**src/rtl/dpll_ref_gen.sv**
```systemverilog
// Square-wave reference for the DPLL with run-time half-period and one-shot phase steps; signal_out registered, first rise len cycles after enable acceptance.
// One-deep command slot: cfg_ready drops on acceptance and returns one cycle after the slot is consumed, so back-to-back commands stall.
module dpll_ref_gen #(
    parameter int W        = 9,
    parameter int STEPW    = 8,
    parameter int DEF_HALF = 64
) (
    input  logic             clk,
    input  logic             reset,
    input  logic             cfg_valid,
    output logic             cfg_ready,
    input  logic [1:0]       cfg_op,
    input  logic [W-1:0]     cfg_half,
    input  logic [STEPW-1:0] cfg_step,
    output logic             signal_out,
    output logic             edge_strobe,
    output logic             busy,
    output logic [15:0]      rise_cnt
);
    localparam int SW = W + 2;
    localparam logic signed [SW-1:0] ONE_S = SW'(1);
    localparam logic signed [SW-1:0] MAX_S = SW'((1 << W) - 1);

    typedef enum logic [1:0] {IDLE, RUN, DRAIN} state_t;

    state_t                   state, state_nxt;
    logic [W-1:0]             cnt, len, half_act;
    logic                     pend_vld;
    logic [1:0]               pend_op;
    logic [W-1:0]             pend_half;
    logic signed [STEPW-1:0]  pend_step;

    logic                     accept, hit, toggle, consume, enter;
    logic                     p_half, p_step, p_ctrl;
    logic [W-1:0]             h_sel, len_next, len_idle;
    logic signed [STEPW-1:0]  s_sel;
    logic signed [SW-1:0]     sum;

    always_comb begin
        accept   = cfg_valid && cfg_ready;
        p_half   = pend_vld && (pend_op == 2'b00);
        p_step   = pend_vld && (pend_op == 2'b01);
        p_ctrl   = pend_vld && pend_op[1];
        hit      = (cnt == len - W'(1));
        h_sel    = p_half ? pend_half : half_act;
        s_sel    = p_step ? pend_step : '0;
        sum      = $signed({2'b00, h_sel}) + SW'(s_sel);
        if (sum < ONE_S)
            len_next = W'(1);
        else if (sum > MAX_S)
            len_next = {W{1'b1}};
        else
            len_next = sum[W-1:0];
        len_idle  = (half_act == '0) ? W'(1) : half_act;
        toggle    = 1'b0;
        consume   = 1'b0;
        enter     = 1'b0;
        state_nxt = state;
        case (state)
            IDLE: begin
                consume = pend_vld;
                if (pend_vld && pend_op == 2'b10) begin
                    state_nxt = RUN;
                    enter     = 1'b1;
                end
            end
            RUN: begin
                toggle  = hit;
                consume = p_ctrl || (hit && pend_vld);
                if (pend_vld && pend_op == 2'b11)
                    state_nxt = DRAIN;
            end
            DRAIN: begin
                // a high phase always completes at full length before stopping
                if (!signal_out) begin
                    consume   = p_ctrl;
                    state_nxt = IDLE;
                end else begin
                    toggle  = hit;
                    consume = p_ctrl || (hit && pend_vld);
                    if (hit)
                        state_nxt = IDLE;
                end
            end
            default: state_nxt = IDLE;
        endcase
    end

    always_ff @(posedge clk or negedge reset) begin
        if (!reset) begin
            state       <= IDLE;
            cnt         <= '0;
            len         <= W'(DEF_HALF);
            half_act    <= W'(DEF_HALF);
            pend_vld    <= 1'b0;
            pend_op     <= 2'b00;
            pend_half   <= '0;
            pend_step   <= '0;
            cfg_ready   <= 1'b1;
            signal_out  <= 1'b0;
            edge_strobe <= 1'b0;
            busy        <= 1'b0;
            rise_cnt    <= '0;
        end else begin
            edge_strobe <= 1'b0;
            state       <= state_nxt;
            busy        <= (state_nxt != IDLE);
            cfg_ready   <= !pend_vld && !accept;
            if (consume)
                pend_vld <= 1'b0;
            if (accept) begin
                pend_vld  <= 1'b1;
                pend_op   <= cfg_op;
                pend_half <= cfg_half;
                pend_step <= cfg_step;
            end
            if (state == IDLE) begin
                if (p_half)
                    half_act <= pend_half;
                // the consuming edge counts as the first cycle of the opening phase
                if (enter) begin
                    len <= len_idle;
                    if (len_idle == W'(1)) begin
                        signal_out  <= 1'b1;
                        edge_strobe <= 1'b1;
                        rise_cnt    <= rise_cnt + 16'd1;
                        cnt         <= '0;
                    end else begin
                        cnt <= W'(1);
                    end
                end
            end else if (toggle) begin
                signal_out  <= !signal_out;
                edge_strobe <= 1'b1;
                cnt         <= '0;
                len         <= len_next;
                half_act    <= h_sel;
                if (!signal_out)
                    rise_cnt <= rise_cnt + 16'd1;
            end else if (state_nxt == IDLE) begin
                cnt <= '0;
            end else begin
                cnt <= cnt + W'(1);
            end
        end
    end
endmodule

```
**config.mk**
```make
export PLATFORM = ihp-sg13g2
export DESIGN_NAME = dpll_ref_gen
export DESIGN_NICKNAME = d
export VERILOG_FILES = /design/src/rtl/dpll_ref_gen.sv
export SDC_FILE = /design/constraint.sdc
export NUM_CORES = 1
export LEC_CHECK = 0
export ABC_AREA = 1
export CAP_MARGIN = 20
export CORE_ASPECT_RATIO = 1.2
export CORE_UTILIZATION = 35
export DETAILED_ROUTE_END_ITERATION = 16
export DONT_BUFFER_PORTS = 1
export PLACE_DENSITY = 0.56
export SYNTH_ARGS = -nofsm -noshare
export SYNTH_HDL_FRONTEND = slang
export SYNTH_SLANG_ARGS = --single-unit
```
**constraint.sdc**
```tcl
create_clock -name clk -period 4.5 [get_ports clk]
set_clock_uncertainty 0.05 [all_clocks]
set_input_delay 0.675 -clock clk [delete_from_list [all_inputs] [get_ports clk]]
set_output_delay 0.675 -clock clk [all_outputs]
set_load 0.01 [all_outputs]
```
==> implementation parameters, run 1 <==
Parameter                              Value

Synth
  Synth cell types ... 31
  Share of the yosys chip area belonging to registers ... 0.491
  Most used DFF post-synth ... sg13g2_dfrbpq_1
  Synthesized area per cell ... 15.4 sq um
  Synthesized netlist net count ... between 400 and 500
  Number of warnings reported in the yosys synthesis log ... 1
  Netlist Area Pre-Place ... 6880 sq um
  Number of standard cells after synthesis ... 446
  FF+latch count, synth ... ~70

Drt
  Post-DR wirelength/cell ... 22.7 um
  Total wire length ... around 11 mm
  Remaining design rule violation count ... 0
  Metal4 routed WL ... between 100 and 150 um
  Number of vias per cell after detailed routing ... around 5.8
  Metal2 routed wirelength after detailed routing ... 6.26 mm
  DR iter-0 viols ... 118
  Total vias in the final route ... 2731
  Post-route antenna net violation count ... 0
  Metal3 routed wirelength ... 4.37 mm
  First-pass detailed-route iteration total ... 4

Floorplan
  Number of tap cells inserted ... 0
  Std-Cell Core Area ... 19300 sq um
  Area of the die ... 30700 sq um
  X dimension of the die ... 163 um
  Std-Cell Rows ... 40
  I/O pin cnt ... between 40 and 50
  Initial standard-cell utilization of the core ... 0.356
  Floorplan die height ... 189 um

Power
  Highest ir drop seen on vdd ... roughly 0.0025 V
  Leakage power ... 773 nW
  Overall power of the completed layout ... 2.66 mW
  Power per cell area ... 349 nW/um^2

Critical path
  Biggest fanout along the worst timing path ... 8
  Data arrival time at the worst-slack endpoint ... 2.43 ns
  Critical Path Start Type ... flip-flop
  Logic depth of the worst register-to-register path ... 20
  Critical Path Sink Type ... flip-flop
  Kind of critical path ... reg2reg
  Crit path required time ... 4.63 ns
  Start point of the critical path ... pend_op[0]
  Reg-to-Reg Start ... pend_op[0]

Clock network
  CTS Sinks ... 69
  Postcts setup bufs ... 0
  Quantity of hold-fixing buffers added after cts ... 0
  TritonCTS clock tree ... built
  Maximum clock insertion buffer count ... 2
  Number of gates resized after CTS ... 0
  Num CTS Buffers ... 17
  Clock insertion delay at the later pin of the skew report ... 0.30 ns
  Root buffer selected by CTS ... sg13g2_buf_8
  Clock slew at the register clock pins of the worst setup and hold paths ... roughly 0.030 ns
  H-tree level count ... 4

STA
  Relative slew margins ... 0.840
  Final-report setup violation count ... 0
  Setup_tns ... 0 ns
  Min Clock Period, post-route ... 2.30 ns
  Worst-margin pin slew ... 0.402 ns
  Max Fclk ... 434 MHz
  Setup repair after global routing missed its margin ... false
  Slew Limit Fails ... 0
  Number of max-fanout violations in the final report ... 1
  Final Cycle Share ... 0.512
  Post-route worst hold slack ... roughly 0.24 ns
  Number of failing hold endpoints at the final stage ... 0

Worst hold path
  Hold/Removal Path Class ... reg2reg
  Worst hold stages ... 2
  Worst min-delay path startpoint ... pend_step[6]

Cells and area
  Multi-input gate area in the final layout ... 3040 sq um
  Fraction of final layout cells sized beyond drive strength 1 ... 0.0869
  Fill cell count ... 1214
  Diode insertion count for antenna repair ... 0
  Most frequent cells in the layout ... 75 x sg13g2_nand2_1, 69 x sg13g2_dfrbpq_1, 60 x sg13g2_inv_1, 47 x sg13g2_nor2_1
  Layout Cells excl Fill ... 472
  Post-route cell area ... 7620 sq um
  Number of nets in the layout ... 485
  Most common cell after layout, fill and taps aside ... sg13g2_nand2_1
  Area growth, synth to finish ... 10.8%
  Register area ... 3380 sq um

Job
  MaxCap Viol Count ... 0

Place
  Port Buffers ... 0
  Global placement routability congestion ... slightly below 0.5
  HPWL after detailed placement ... 8.21 mm
  Number of cells in the design after placement ... about 440
  Placed cell area ... roughly 7000 sq um

Global route
  Pin count of the biggest net entering global routing ... 70
  Most congested layer reported by global routing ... Metal2
  Total gr overflow ... 0
  Routing usage on Metal4 ... 0
  Global-route usage over all layers ... 0.0504
  Metal2 Track Usage GR ... 0.134
  First-pass GRT wire length ... 17.6 mm
  Via count of the first global-routing pass ... 2832
  Metal3 global-route usage ... 0.0740
  Number of antenna violations at the first check in global routing ... 0

Run status
  Violations in the final reports ... fanout limit
  Run status ... finished, violations left
==> stage by stage <==
step | setup slack [ns] | utilization
floorplan | 2.62 | -
global placement | 2.23 | 0.353
detailed placement | 2.19 | 0.353
CTS | 2.18 | 0.395
global route | 1.89 | 0.395
finish | 2.20 | 0.395
==> sequential cells by signal (all words and copies together), names as in the netlist <==
register / flops
edge_strobe: 1
cfg_ready: 1
pend_step: 8
signal_out: 1
pend_op: 2
cnt: 9
len: 9
pend_vld: 1
rise_cnt: 16
state: 2
pend_half: 9
busy: 1
half_act: 9
==> where the power goes <==
group | switching (mW) | internal (mW)
Sequential | 0.104 | 1.13
Clock | 0.219 | 0.538
Combinational | 0.394 | 0.277
==> worst max-delay path, stage by stage (launching register included) <==
cell and delay, ns:
sg13g2_dfrbpq_1 0.24, sg13g2_inv_4 0.05, sg13g2_nand3_1 0.28, sg13g2_nand2_1 0.10, sg13g2_nand3_1 0.13, sg13g2_o21ai_1 0.17
sg13g2_nand2_1 0.07, sg13g2_nand2_1 0.06, sg13g2_nand2_1 0.06, sg13g2_nand2_2 0.05, sg13g2_nand2_2 0.06, sg13g2_nand2_2 0.04
sg13g2_nand2_1 0.05, sg13g2_nand2_1 0.05, sg13g2_nand2_2 0.08, sg13g2_xor2_1 0.12, sg13g2_nor2_1 0.07, sg13g2_nand3_1 0.25
sg13g2_nand3_1 0.11, sg13g2_nand2_1 0.06, sg13g2_nand2_1 0.03
==> area by class of cell <==
| cell class | instances | share of cell area |
|---|---|---|
| clock inverters | 11 | 0.00786 |
| multi-input cells | 312 | 0.400 |
| repair buffers | 11 | 0.0105 |
| inverters | 52 | 0.0402 |
| flip-flops and latches | 69 | 0.444 |
| clock buffers | 17 | 0.0983 |
==> final timing paths <==
check	end	slack, ns
min in group asynchronous	rise_cnt[11]	0.43
hold reg to reg	pend_step[6]	0.24
setup reg to reg	len[0]	2.20
setup / recovery	len[0]	2.20
max in group asynchronous	half_act[5]	3.91
hold / removal	pend_step[6]	0.24
==> logic make-up after synthesis <==
kind of cell    Yosys count  synth area share
xor+xnor                 37            0.0781
buf+inv                  65            0.0659
mux                      15            0.0396
flops                    69             0.491
compound gates           59            0.0786
simple gates            201             0.246
==> Yosys cell counts, types with 5 or more instances <==
library cell / instances / area (sq um)
sg13g2_xor2_1: 7 / 102
sg13g2_mux2_1: 15 / 272
sg13g2_nand3_1: 21 / 191
sg13g2_o21ai_1: 26 / 236
sg13g2_nand2_2: 8 / 87.1
sg13g2_xnor2_1: 30 / 435
sg13g2_dfrbpq_1: 69 / 3380
sg13g2_nand2b_1: 8 / 72.6
sg13g2_nand2_1: 75 / 544
sg13g2_nor2_2: 5 / 54.4
sg13g2_inv_1: 49 / 267
sg13g2_nor2b_1: 9 / 81.6
sg13g2_nor2_1: 47 / 341
sg13g2_buf_1: 6 / 43.5
sg13g2_a21oi_1: 30 / 272
sg13g2_nor3_1: 9 / 81.6
==> per-layer routing <==
| layer | part of all wire | up-vias |
|---|---|---|
| Metal4 | 0.010 | 0 |
| Metal1 | - | 1530 |
| Metal3 | 0.41 | 20 |
| Metal5 | 0 | - |
| Metal2 | 0.58 | 1181 |
Power figures use the tool's default switching activity.
==> run 2: changes to the inputs <==
--- a/config.mk
+++ b/config.mk
@@ -5,13 +5,13 @@
 export SDC_FILE = /design/constraint.sdc
 export NUM_CORES = 1
 export LEC_CHECK = 0
-export ABC_AREA = 1
+export ABC_AREA = 0
 export CAP_MARGIN = 20
 export CORE_ASPECT_RATIO = 1.2
 export CORE_UTILIZATION = 35
 export DETAILED_ROUTE_END_ITERATION = 16
 export DONT_BUFFER_PORTS = 1
-export PLACE_DENSITY = 0.56
+export PLACE_DENSITY = 0.58
 export SYNTH_ARGS = -nofsm -noshare
 export SYNTH_HDL_FRONTEND = slang
 export SYNTH_SLANG_ARGS = --single-unit
==> constraint.sdc (replaced) <==
create_clock -name clk -period 2 [get_ports clk]
set_clock_uncertainty 0.05 [all_clocks]
set_input_delay 0.3 -clock clk [delete_from_list [all_inputs] [get_ports clk]]
set_output_delay 0.3 -clock clk [all_outputs]
set_load 0.01 [all_outputs]
==> run 2 against run 1 <==
Against the previous run:
- the run still ends with fanout limit unresolved
- fmax increased by 22%
- clock power up 130%
- final cell count is 20% higher
- area after synthesis grew 15%
- first-iteration DRC count up 130%
- register-to-register slack worse by 2.1 ns
- routed wire length increased by 40%
- global-route usage is 1.1 points higher
- utilization grew 0.44 points
- critical path depth is 9 lower
- highest routed layer unchanged
==> implementation parameters, run 2 <==
Parameter                              Value

Critical path
  Crit path required time ... 2.12 ns
  Reg-to-Reg Start ... half_act[1]
  Kind of critical path ... reg2reg
  Critical Path Sink Type ... flip-flop
  Start point of the critical path ... half_act[1]
  Capturing instance or port of the critical path ... len[5]
  Biggest fanout along the worst timing path ... 7
  Data arrival time at the worst-slack endpoint ... 2.01 ns
  Worst reg2reg setup slack ... 0.11 ns
  Logic depth of the worst register-to-register path ... 11
  Critical Path Start Type ... flip-flop
  Endpoint of the lowest-slack register-to-register path ... len[5]

Clock network
  Num CTS Buffers ... 17
  H-tree level count ... 4
  Root buffer selected by CTS ... sg13g2_buf_8
  Maximum clock insertion buffer count ... 2
  CTS Sinks ... slightly below 70
  Quantity of hold-fixing buffers added after cts ... 0
  Clock slew at the register clock pins of the worst setup and hold paths ... 0.03 ns
  Clock insertion delay at the later pin of the skew report ... between 0.2 and 0.3 ns
  TritonCTS clock tree ... built

Drt
  Total vias in the final route ... 3721
  Post-DR wirelength/cell ... approximately 27 um
  Total wire length ... 15.1 mm
  Post-route antenna net violation count ... 0
  Remaining design rule violation count ... 0
  DR iter-0 viols ... about 280
  Number of vias per cell after detailed routing ... 6.57
  First-pass detailed-route iteration total ... 4

Synth
  Synthesized area per cell ... 15.5 sq um
  Synth cell types ... 36
  Share of the synthesized area in the top cell type ... 0.427
  Share of the yosys chip area belonging to registers ... 0.427
  Top cells by area in the synthesized netlist ... sg13g2_dfrbpq_1 43%, sg13g2_a21oi_1 5.2%, sg13g2_mux2_1 5.0%, sg13g2_o21ai_1 4.6%, sg13g2_nand2_1 4.4%
  Number of warnings reported in the yosys synthesis log ... 1
  FF+latch count, synth ... 69
  Number of standard cells after synthesis ... 510
  Synthesized netlist net count ... about 530
  Largest area contributor in the netlist ... sg13g2_dfrbpq_1
  Netlist Area Pre-Place ... 7920 sq um
  Synth cell count leaders ... 69 x sg13g2_dfrbpq_1, 48 x sg13g2_nand2_1, 45 x sg13g2_a21oi_1, 40 x sg13g2_o21ai_1, 36 x sg13g2_nor2_1
  Most used DFF post-synth ... sg13g2_dfrbpq_1
  Cell with the most instances after synthesis ... sg13g2_dfrbpq_1

Run status
  Run status ... finished, violations left
  Violations in the final reports ... fanout limit

STA
  Worst-margin pin slew ... 0.362 ns
  Number of max-fanout violations in the final report ... 1
  Fin worst setup slack ... 0.111 ns
  Min Clock Period, post-route ... approximately 1.9 ns
  Relative slew margins ... 0.856
  Setup repair after global routing missed its margin ... true
  Final Cycle Share ... 0.944
  Max Fclk ... 529 MHz
  Number of failing hold endpoints at the final stage ... 0
  Slew Limit Fails ... 0
  Final-report setup violation count ... 0

Place
  Port Buffers ... 0
  HPWL after detailed placement ... 11.3 mm
  Placed cell area ... around 7900 sq um
  Global placement routability congestion ... 0.492
  Post-placement setup slack ... -0.00822 ns

Cells and area
  Most frequent cells in the layout ... 65 x sg13g2_dfrbpq_1, 51 x sg13g2_buf_1, 48 x sg13g2_nand2_1, 45 x sg13g2_a21oi_1, 40 x sg13g2_o21ai_1
  Reg with most FFs ... rise_cnt
  Area growth, synth to finish ... 12.1%
  Diode insertion count for antenna repair ... 0
  Fraction of final layout cells sized beyond drive strength 1 ... 0.0989
  Final core occ ... 0.399
  Fill cell count ... 1382
  Flip-flop count of the largest register after layout ... 16
  Number of nets in the layout ... 579
  Post-route cell area ... 8880 sq um
  Most common cell after layout, fill and taps aside ... sg13g2_dfrbpq_1

Power
  Combinational fraction of design power ... 0.341
  Switching power ... 2.21 mW
  Highest ir drop seen on vdd ... 0.0139 V
  Switching Share ... 0.313
  Flop pwr share ... 0.413
  Power per cell area ... ~790 nW/um^2
  Clock network fraction of total power ... 0.246
  Leakage power ... 882 nW
  Overall power of the completed layout ... 7.04 mW
  Cell Int Power ... 4.83 mW

Worst hold path
  Hold/Removal Path Class ... in2reg

Global route
  Pin count of the biggest net entering global routing ... 70
  Total gr overflow ... 0
  First-pass GRT wire length ... 24.0 mm
  Global-route usage over all layers ... 0.0617
  Number of antenna violations at the first check in global routing ... 0
  Via count of the first global-routing pass ... 3685

Floorplan
  Area of the die ... 34400 sq um
  X dimension of the die ... ~170 um
  Std-Cell Core Area ... between 20000 and 25000 sq um
  Number of tap cells inserted ... 0
  I/O pin cnt ... between 40 and 50
  Initial standard-cell utilization of the core ... 0.356
  Floorplan die height ... 200 um
  Std-Cell Rows ... 43

Job
  MaxCap Viol Count ... 0
[run 2: cell count changes after synthesis, moves of 10 or more]
cell and delta:
sg13g2_o21ai_1 +14, sg13g2_nor2_1 -11, sg13g2_inv_1 -27, sg13g2_xnor2_1 -11
sg13g2_nand2_1 -27, sg13g2_buf_1 +12, sg13g2_a221oi_1 +10, sg13g2_or2_1 +11
sg13g2_a21oi_1 +15, sg13g2_a21o_1 +12
[run 2: metal layers]
| layer | global-route usage | vias up | routed length [um] |
|---|---|---|---|
| Metal1 | - | 1939 | - |
| Metal2 | 0.161 | 1709 | 8260 |
| Metal3 | 0.0907 | 73 | 6230 |
| Metal4 | 0.00222 | 0 | 572 |
| Metal5 | 0 | - | 0 |
[run 2: layout make-up]
class	instances	area, sq um	share of cell area
repair buffers	65	513	0.0578
multi-input cells	382	4050	0.456
clock buffers	17	749	0.0844
clock inverters	11	59.9	0.00675
inverters	22	120	0.0135
flip-flops and latches	69	3390	0.382
[run 2: critical path, cell delays in order, from the launching register on]
cell and delay [ns]:
sg13g2_dfrbpq_1 0.19, sg13g2_a21o_1 0.12, sg13g2_a221oi_1 0.14, sg13g2_buf_2 0.13, sg13g2_nor4_2 0.05, sg13g2_o21ai_1 0.22
sg13g2_o21ai_1 0.14, sg13g2_a221oi_1 0.21, sg13g2_buf_4 0.16, sg13g2_nand2_2 0.07, sg13g2_a21o_1 0.17, sg13g2_a21o_1 0.12
[run 2: repair_timing]
item,CTS,global route
resized for setup,0,21
pin swaps,2,17
setup buffers,2,14
setup endpoints to repair,3,20
[run 2: stage by stage]
step / hold slack (ns) / TNS [ns] / std cells
after CTS: 0.0343 / 0 / 552
after floorplan: 0.213 / 0 / 510
after global routing: 0.0376 / -0.0523 / 566
after detailed placement: 0.236 / -0.00822 / 522
final: 0.0500 / 0 / 566
after global placement: 0.225 / 0 / 522
[run 2: worst min path at each step]
stage	start	to	cells after the start
2_1_floorplan	half_act[6]	half_act[6]	2
3_3_place_gp	half_act[6]	half_act[6]	2
3_5_place_dp	half_act[6]	half_act[6]	2
4_1_cts	cfg_step[5]	pend_step[5]	2
5_1_grt	cfg_step[5]	pend_step[5]	2
6_report	cfg_step[5]	pend_step[5]	2
[run 2: cell families (layout without fill, tap and decap cells)]
logic type | after synthesis | count (layout) | share of synthesized area
mux | 23 | 23 | 0.0552
simple gates | 220 | 220 | 0.258
buf+inv | 59 | 115 | 0.0688
compound gates | 113 | 113 | 0.144
xor+xnor | 26 | 26 | 0.0477
flops | 69 | 69 | 0.427
[run 2: power groups by stage]
stage / Combinational (mW) / Sequential [mW] / Clock (mW)
final: 2.40 / 2.91 / 1.73
after global routing: 2.69 / 2.97 / 1.82
after CTS: 2.29 / 2.91 / 1.76
after detailed placement: 2.27 / 2.92 / 0
after global placement: 2.24 / 2.91 / 0
after floorplan: 1.90 / 2.78 / 0
